<file path="src/rtl/aux_winner_filter.sv">
// aux_winner_filter
// Averages XADC AUX samples per channel, then picks the loudest channel with
// hysteresis and a consecutive-qualification filter before switching winner.
//
//   state  | meaning
//   -------+------------------------------------------------------------
//   IDLE   | accepting samples; waits for all four averages to be fresh
//   SCAN   | four cycles, running max over channels 0..3 (lowest wins ties)
//   DECIDE | one cycle, hysteresis test, stable counter, winner update
module aux_winner_filter #(
  parameter int DATA_W     = 12,
  parameter int AVG_LOG2   = 2,
  parameter int HYST       = 16,
  parameter int STABLE_CNT = 4
) (
  input  logic                  S_AXI_ACLK,
  input  logic                  S_AXI_ARESETN,
  input  logic                  sample_valid,
  input  logic [1:0]            sample_ch,
  input  logic [DATA_W-1:0]     sample_data,
  output logic                  sample_ready,
  output logic [4*DATA_W-1:0]   avg_aux,
  output logic [1:0]            network_output,
  output logic                  decision_valid,
  output logic                  winner_changed
);

  localparam int ACC_W = DATA_W + AVG_LOG2;
  localparam int CNT_W = AVG_LOG2 + 1;
  localparam int STB_W = $clog2(STABLE_CNT + 1);

  localparam logic [CNT_W-1:0]  LAST_CNT    = CNT_W'((1 << AVG_LOG2) - 1);
  localparam logic [DATA_W:0]   HYST_EXT    = (DATA_W + 1)'(HYST);
  localparam logic [STB_W-1:0]  STABLE_LAST = STB_W'(STABLE_CNT);

  typedef enum logic [1:0] {
    IDLE   = 2'd0,
    SCAN   = 2'd1,
    DECIDE = 2'd2
  } state_t;

  state_t            state;
  logic [ACC_W-1:0]  acc   [4];
  logic [CNT_W-1:0]  cnt   [4];
  logic [DATA_W-1:0] avg   [4];
  logic [3:0]        fresh;
  logic [1:0]        scan_idx;
  logic [1:0]        cand;
  logic [DATA_W-1:0] max_val;
  logic [STB_W-1:0]  stable;

  logic              accept;
  logic              last_sample;
  logic [ACC_W-1:0]  sum_in;
  logic [DATA_W:0]   thresh;
  logic              qualify;
  logic [STB_W-1:0]  stable_inc;

  // Samples are only taken while idle, so averages are frozen during SCAN
  // and DECIDE and the scan always sees the values present at SCAN start.
  assign sample_ready = (state == IDLE);
  assign accept       = sample_valid && sample_ready;
  assign sum_in       = acc[sample_ch] + ACC_W'(sample_data);
  assign last_sample  = (cnt[sample_ch] == LAST_CNT);

  // Threshold is one bit wider than a sample so a high winner cannot wrap.
  assign thresh     = {1'b0, avg[network_output]} + HYST_EXT;
  assign qualify    = (cand != network_output) && ({1'b0, avg[cand]} > thresh);
  assign stable_inc = stable + 1'b1;

  genvar g;
  generate
    for (g = 0; g < 4; g++) begin : g_avg_out
      assign avg_aux[g*DATA_W +: DATA_W] = avg[g];
    end
  endgenerate

  // Per-channel accumulate; the completing sample is folded into the average
  // directly so nothing is dropped when a block of samples finishes.
  always_ff @(posedge S_AXI_ACLK or negedge S_AXI_ARESETN) begin
    if (!S_AXI_ARESETN) begin
      for (int i = 0; i < 4; i++) begin
        acc[i] <= '0;
        cnt[i] <= '0;
        avg[i] <= '0;
      end
      fresh <= '0;
    end else begin
      if (state == DECIDE) begin
        fresh <= '0;
      end
      if (accept) begin
        if (last_sample) begin
          acc[sample_ch]   <= '0;
          cnt[sample_ch]   <= '0;
          avg[sample_ch]   <= DATA_W'(sum_in >> AVG_LOG2);
          fresh[sample_ch] <= 1'b1;
        end else begin
          acc[sample_ch] <= sum_in;
          cnt[sample_ch] <= cnt[sample_ch] + 1'b1;
        end
      end
    end
  end

  // Sequencer: scan for the max, then apply hysteresis and stability filter.
  always_ff @(posedge S_AXI_ACLK or negedge S_AXI_ARESETN) begin
    if (!S_AXI_ARESETN) begin
      state          <= IDLE;
      scan_idx       <= '0;
      cand           <= '0;
      max_val        <= '0;
      stable         <= '0;
      network_output <= '0;
      decision_valid <= 1'b0;
      winner_changed <= 1'b0;
    end else begin
      decision_valid <= 1'b0;
      winner_changed <= 1'b0;
      case (state)
        IDLE: begin
          if (fresh == 4'hF) begin
            state    <= SCAN;
            scan_idx <= '0;
          end
        end
        SCAN: begin
          // Strict greater-than keeps the lowest index on equal averages.
          if ((scan_idx == 2'd0) || (avg[scan_idx] > max_val)) begin
            cand    <= scan_idx;
            max_val <= avg[scan_idx];
          end
          scan_idx <= scan_idx + 2'd1;
          if (scan_idx == 2'd3) begin
            state <= DECIDE;
          end
        end
        DECIDE: begin
          decision_valid <= 1'b1;
          state          <= IDLE;
          // Counter tracks qualification only; a new challenger identity
          // does not restart it.
          if (qualify) begin
            if (stable_inc == STABLE_LAST) begin
              network_output <= cand;
              stable         <= '0;
              winner_changed <= 1'b1;
            end else begin
              stable <= stable_inc;
            end
          end else begin
            stable <= '0;
          end
        end
        default: state <= IDLE;
      endcase
    end
  end

endmodule

</file>
<file path="config.mk">
export PLATFORM = asap7
export DESIGN_NAME = aux_winner_filter
export DESIGN_NICKNAME = d
export VERILOG_FILES = /design/src/rtl/aux_winner_filter.sv
export SDC_FILE = /design/constraint.sdc
export NUM_CORES = 1
export LEC_CHECK = 0
export BUFFER_PORTS_ARGS = -buffer_cell BUFx2_ASAP7_75t_R
export CAP_MARGIN = 40
export CORE_MARGIN = 3
export CORE_UTILIZATION = 65
export CORNER = TC
export CTS_BUF_LIST = BUFx2_ASAP7_75t_R BUFx4_ASAP7_75t_R BUFx8_ASAP7_75t_R
export DETAILED_ROUTE_END_ITERATION = 7
export GPL_TIMING_DRIVEN = 0
export PLACE_DENSITY = 0.86
export SLEW_MARGIN = 40
export SYNTH_ARGS = -nofsm -noshare
export SYNTH_HDL_FRONTEND = slang
export SYNTH_SLANG_ARGS = --single-unit
export TNS_END_PERCENT = 100
</file>
<file path="constraint.sdc">
# times in ps, capacitances in fF
create_clock -name S_AXI_ACLK -period 1250 [get_ports S_AXI_ACLK]
set_input_delay 187.5 -clock S_AXI_ACLK [delete_from_list [all_inputs] [get_ports S_AXI_ACLK]]
set_output_delay 187.5 -clock S_AXI_ACLK [all_outputs]
set_load 5 [all_outputs]
</file>
==> results of run 1 <==
-- cell type report --
type | instances | area, sq um
plain buffers | 58 | 4.51
clock buffers | 20 | 3.43
clock inverters | 12 | 1.43
fillers | 1143 | 54.1
inverters | 108 | 4.80
multi-input cells | 796 | 87.5
flip-flops and latches | 145 | 55.0
well taps | 110 | 3.21
tie cells | 145 | 6.34
repair buffers | 70 | 5.82
-- report_power, final --
group / switching (W) / leakage (nW) / internal (W)
logic: 0.000344 / 88.6 / 0.000297
clock network: 0.0000578 / 6.18 / 0.0000581
registers: 0.0000625 / 24.4 / 0.000222
-- flip-flops by register name (all words and copies together), names as in the netlist, 3 cells and up --
register	count
acc	56
avg_aux	48
cnt	12
fresh	4
max_val	12
stable	3
-- metal layers --
metal / global-route usage, % / vias up / wire length, um
M1: - / 4167 / -
M6: 0 / 0 / 0
M5: 1.93 / 0 / 94
M2: 20.1 / 6280 / 1120
M7: 0 / - / 0
M4: 2.14 / 97 / 472
M3: 22.2 / 900 / 2040
-- cells in the final DEF (no fill, tap or decap), types with 3 or more instances in the layout --
cell         synthesis  layout
NAND2x1            108     108
OR3x1               23      23
MAJx2               10      10
XNOR2x2             31      31
NOR3x1               3       3
AO32x1               4       4
AND4x1              11      11
AO21x1             117     117
OA21x2              42      42
OR4x1                7       7
AO31x2               4       4
AO211x2             31      31
BUFx8                0      20
INVx6                0       5
OA211x2             72      72
AND2x2             101     101
AOI211x1            17      17
INVx1              104     104
DFFASRHQNx1        145     145
XOR2x2               9       9
AO221x1              7       7
INVx2                3       4
TIEHIx1              1     145
OAI22x1             17      17
AOI21x1             19      19
OR2x2               18      18
BUFx6f               3       3
AND3x1              21      21
NOR2x1              69      69
INVx4                0       3
BUFx2               53     120
OAI21x1             25      25
AOI22x1              7       7
AO22x1               7       7
-- worst max-delay path, cell delays in order --
cell     delay (ps)
BUFx2            30
BUFx2            46
BUFx2            44
NOR2x1           16
AO21x1           25
AO21x1           40
OR2x2            35
BUFx2            37
BUFx2            45
NAND2x1          47
AO22x1           41
-- worst paths after layout --
| path | from | to | slack, ps | depth (start not counted) |
|---|---|---|---|---|
| worst min-delay path | stable[2] | stable[2] | 56 | 1 |
| worst max register to register | scan_idx[0] | max_val[10] | 730 | 12 |
| min in group asynchronous | S_AXI_ARESETN | stable[1] | 105 | 1 |
| worst min register to register | stable[2] | stable[2] | 56 | 1 |
| worst max-delay path | sample_ch[0] | cnt[2] | 704 | 11 |
| max in group asynchronous | S_AXI_ARESETN | cnt[4] | 1011 | 3 |
-- stage by stage --
step | setup WS [ps] | hold WS, ps | instance area (sq um) | power, W
after floorplan | 699 | 53.5 | 158 | 0.000817
after global placement | 639 | 55.1 | 166 | 0.000912
after detailed placement | 635 | 56.6 | 167 | 0.000922
after CTS | 715 | 56.1 | 172 | 0.00104
after global routing | 702 | 57.0 | 172 | 0.00107
final | 704 | 55.7 | 172 | 0.00104
-- cells by family (layout without fill, tap and decap cells) --
group | Yosys count | in the layout | share of synthesized area [%]
AO/OA/AOI/OAI | 378 | 378 | 30.7
XOR/XNOR | 40 | 40 | 4.22
adder cells (fa/ha/maj) | 10 | 10 | 0.864
buffers and inverters | 166 | 268 | 6.13
flip-flops | 145 | 145 | 36.2
other | 1 | 145 | 0.0288
AND/OR/NAND/NOR | 368 | 368 | 21.8
==> metrics.txt, run 1 <==
GP Congestion slightly above 0.6; async set-reset flop share out of synthesis 100%; CTS Buffer Depth 2; postcts setup bufs 0; fin crit share 43.7%; setup_tns 0 ps; core area 226 sq um; P per Cell Area between 6000 and 7000 nW/um^2; first-pass GRT wire length approximately 5.7 mm; post-synthesis cell type count 47; H-tree depth 4; diode count 0; Arrival @ worst endpoint 603 ps; Total Wirelength 3.73 mm; clock latency on the worst-skew pair about 81 ps; clock-pin slew on the worst setup and hold paths 18 ps; crit path max fanout 10; Tot GR Track Use under 10%; maximum clock frequency 1.83 GHz; ANT nets after route 0; element type at the critical path end flip-flop; most frequent cells after synthesis DFFASRHQNx1 (145), AO21x1 (117), NAND2x1 (108); die area around 450 sq um; Warnings, synthesis 1; WL per Instance 2.55 um; CTS Hold Buffers Added 0; Layout area overhead 13.3%; Worst Skew around 6 ps; Vias 11.4k; Post-Place Cells between 1k and 1.5k; count leader, synth DFFASRHQNx1; total CTS buffers 17; TritonCTS clock tree built; slew margin rel. between 60 and 70%; CTS resizes 0; max_cap viols 0; Critical Path RT around 1300 ps; # nets final 1358; crit start category primary input; fin cells between 1k and 1.5k; clock root buffer BUFx4; Setup violations, final 0; largest net degree at the start of global routing 70; RSZ-0062 raised after global routing false; Max rail drop VDD around 2400 uV; post-synth top area share between 30% and 40%; Fin. Hold Viols 0; TritonRoute pass-1 iters 6; num rows 55; number of global-route vias before repair between 10k and 15k; Pleak 119 nW; max-slew violation count 0; ranking of synthesized cells by area DFFASRHQNx1 (36%), AO21x1 (6.7%), NAND2x1 (6.2%); grt total ovfl 0; DP Wirelength 2.95 mm; Sink Count ~150; initial drt markers around 390; prevailing post-synth register cell DFFASRHQNx1; Remaining DRCs 0; cell area after synthesis approximately 150 sq um; vias per std cell between 7 and 8; die height about 21 um; area leader, netlist DFFASRHQNx1; Initial Utilization about 67%; worst hold path type reg -> reg; io pins 70; Yosys reg bits 145; final core occ between 70% and 80%; run status finished, final reports clean; worst-margin pin slew ~110 ps; Buffers on Ports 68; Post-Syn Area per Cell ~0.14 sq um; register area share after synthesis between 30% and 40%; worst setup path class in -> reg; Tmin final 546 ps; Die W between 20 and 25 um; Post-Syn Instances between 1k and 1.5k; share of layout cells above drive strength 1 36.3%
Note: power is estimated with default switching activity, not from simulation.
==> run 2: changes to the inputs <==
--- a/config.mk
+++ b/config.mk
@@ -8,12 +8,12 @@
 export BUFFER_PORTS_ARGS = -buffer_cell BUFx2_ASAP7_75t_R
 export CAP_MARGIN = 40
 export CORE_MARGIN = 3
-export CORE_UTILIZATION = 65
+export CORE_UTILIZATION = 63
 export CORNER = TC
 export CTS_BUF_LIST = BUFx2_ASAP7_75t_R BUFx4_ASAP7_75t_R BUFx8_ASAP7_75t_R
 export DETAILED_ROUTE_END_ITERATION = 7
 export GPL_TIMING_DRIVEN = 0
-export PLACE_DENSITY = 0.86
+export PLACE_DENSITY = 0.84
 export SLEW_MARGIN = 40
 export SYNTH_ARGS = -nofsm -noshare
 export SYNTH_HDL_FRONTEND = slang
==> constraint.sdc (replaced) <==
# times in ps, capacitances in fF
create_clock -name S_AXI_ACLK -period 565 [get_ports S_AXI_ACLK]
set_input_delay 84.75 -clock S_AXI_ACLK [delete_from_list [all_inputs] [get_ports S_AXI_ACLK]]
set_output_delay 84.75 -clock S_AXI_ACLK [all_outputs]
set_load 5 [all_outputs]
==> run 2 against run 1 <==
- final area fell by 0.20%
- global-route usage fell by 0.24 points
- clock power rose by 110%
- register-to-register slack got worse by 680 ps
- worst hold slack got worse by 40 ps
- critical path type is now reg -> reg
- clock skew fell by 0.28 ps
- die area rose by 2.3%
==> metrics.txt, run 2 (synthesis results as in run 1) <==
run status finished, final reports clean; Die W 21.5 um; grt total ovfl 0; max_cap viols 0; TritonRoute pass-1 iters 4; initial drt markers approximately 300; diode count 0; element type at the critical path end flip-flop; ANT nets after route 0; total CTS buffers 17; clock root buffer BUFx4; worst hold path type in -> async; number of global-route vias before repair a little over 10k; die area between 400 and 500 sq um; Combinational Power Share 62.0%; worst setup path class reg -> reg; fin crit share around nine tenths; DP Wirelength 2.96 mm; worst hold margin approximately 16 ps; Critical Path RT 627 ps; core area about 230 sq um; clock latency on the worst-skew pair between 80 and 90 ps; Tot GR Track Use around a tenth; Crit-path slowest cell DFFASRHQNx1; Switch Pwr 0.00102 W; slew margin rel. 58.6%; Clock Power Share a little over a tenth; Cell Chain, Critical Path INVx1, BUFx2, OA211x2, NOR2x1, XNOR2x2, OA211x2, AO211x2, AO211x2, AND2x2, BUFx2, NAND2x1, OA21x2; Worst path max stage delay roughly 84 ps; Reg power frac about 28%; Biggest register acc; Fin. Hold Viols 0; Buffers on Ports just under 70; Power Internal around 0.0013 W; worst-margin pin slew between 100 and 150 ps; die height between 20 and 25 um; maximum clock frequency between 1.5 and 2 GHz; Arrival @ worst endpoint between 500 and 600 ps; vias per std cell 7.84; post-place setup slack roughly 59 ps; Remaining DRCs 0; Layout area overhead 13.1%; H-tree depth 4; io pins 70; commonest non-fill, non-tap cells in the layout DFFASRHQNx1 (145), TIEHIx1 (145), BUFx2 (123); Initial Utilization approximately two thirds; max reg flops 56; # nets final roughly 1.4k; P per Cell Area 13300 nW/um^2; RSZ-0062 raised after global routing false; Worst Skew approximately 5.7 ps; GP Congestion roughly 0.60; Sink Count approximately 150; Max rail drop VDD 5330 uV; num rows 56; Total Wirelength approximately 3.7 mm; clock-pin slew on the worst setup and hold paths a little under 20 ps; first-pass GRT wire length ~5.6 mm; worst r2r path cells 12; max-slew violation count 0; CTS Buffer Depth 2; crit start category flip-flop; crit path max fanout 10; TritonCTS clock tree built; Vias about 11k; largest net degree at the start of global routing 54; Setup violations, final 0; Tmin final ~520 ps; WL per Instance between 2 and 3 um; share of layout cells above drive strength 1 ~36%; Pleak ~120 nW; final worst slack 49.3 ps; setup_tns 0 ps; Sw Share 44.6%
## run 2: cell types whose count changed in the layout (fill, tap and decap cells not counted)
cell / delta
INVx6: -3
BUFx8: -2
CKINVDCx5p33: -1
INVx5: +1
BUFx2: +3
BUFx16f: -1
BUFx24: +1
INVx4: -2
INVx3: +4
INVx2: +1
## run 2: worst max-delay path: cells and delay by family, from the launching register on
| kind | cells | cell delay, ps |
|---|---|---|
| buffers and inverters | 3 | 131 |
| AND/OR/NAND/NOR | 3 | 76 |
| flip-flops | 1 | 84 |
| XOR/XNOR | 1 | 38 |
| AO/OA/AOI/OAI | 5 | 166 |
## run 2: power groups by stage
stage               sequential [W]  combinational (W)  clock, W
floorplan                 0.000610            0.00120         0
finish                    0.000628            0.00141  0.000240
detailed placement        0.000632            0.00141         0
global route              0.000636            0.00147  0.000250
CTS                       0.000626            0.00141  0.000241
global placement          0.000631            0.00139         0
## run 2: per-stage QoR
step	utilization [%]	area (sq um)	instances	power, W
2_1_floorplan	-	158	1252	0.00181
3_5_place_dp	71.4	167	1434	0.00204
5_1_grt	73.3	172	1467	0.00235
6_report	73.3	172	1467	0.00228
4_1_cts	73.2	172	1466	0.00228
3_3_place_gp	71.0	166	1432	0.00202
## run 2: what timing repair did
| action | in CTS | in global routing |
|---|---|---|
| hold buffers | 0 | 1 |
| hold endpoints to repair | 0 | 4 |
| setup endpoints to repair | 0 | 0 |
| resized for setup | 0 | 0 |
| setup buffers | 0 | 0 |
## run 2: worst paths after layout
path | from | end | slack (ps)
worst max-delay path | scan_idx[0] | max_val[11] | 49
worst min-delay path | S_AXI_ARESETN | winner_changed | 16
worst max register to register | scan_idx[0] | max_val[11] | 49
worst min register to register | acc[23] | acc[23] | 56
max in group asynchronous | S_AXI_ARESETN | avg_aux[10] | 403
min in group S_AXI_ACLK | sample_data[0] | acc[14] | 56
## run 2: area by class of cell
| cell class | count | area [sq um] |
|---|---|---|
| Inverter | 108 | 4.80 |
| Clock buffer | 20 | 3.22 |
| Tie cell | 145 | 6.34 |
| Timing Repair Buffer | 71 | 6.01 |
| Tap cell | 112 | 3.27 |
| Fill cell | 1240 | 62.7 |
| Sequential cell | 145 | 55.0 |
| Buffer | 58 | 4.51 |
| Clock inverter | 12 | 1.04 |
| Multi-Input combinational cell | 796 | 87.5 |
## run 2: routing by layer
layer	wire (um)	GRT usage (%)
M2	1110	19.5
M3	2000	21.4
M4	478	2.16
M5	103	2.18
M6	0	0
M7	0	0
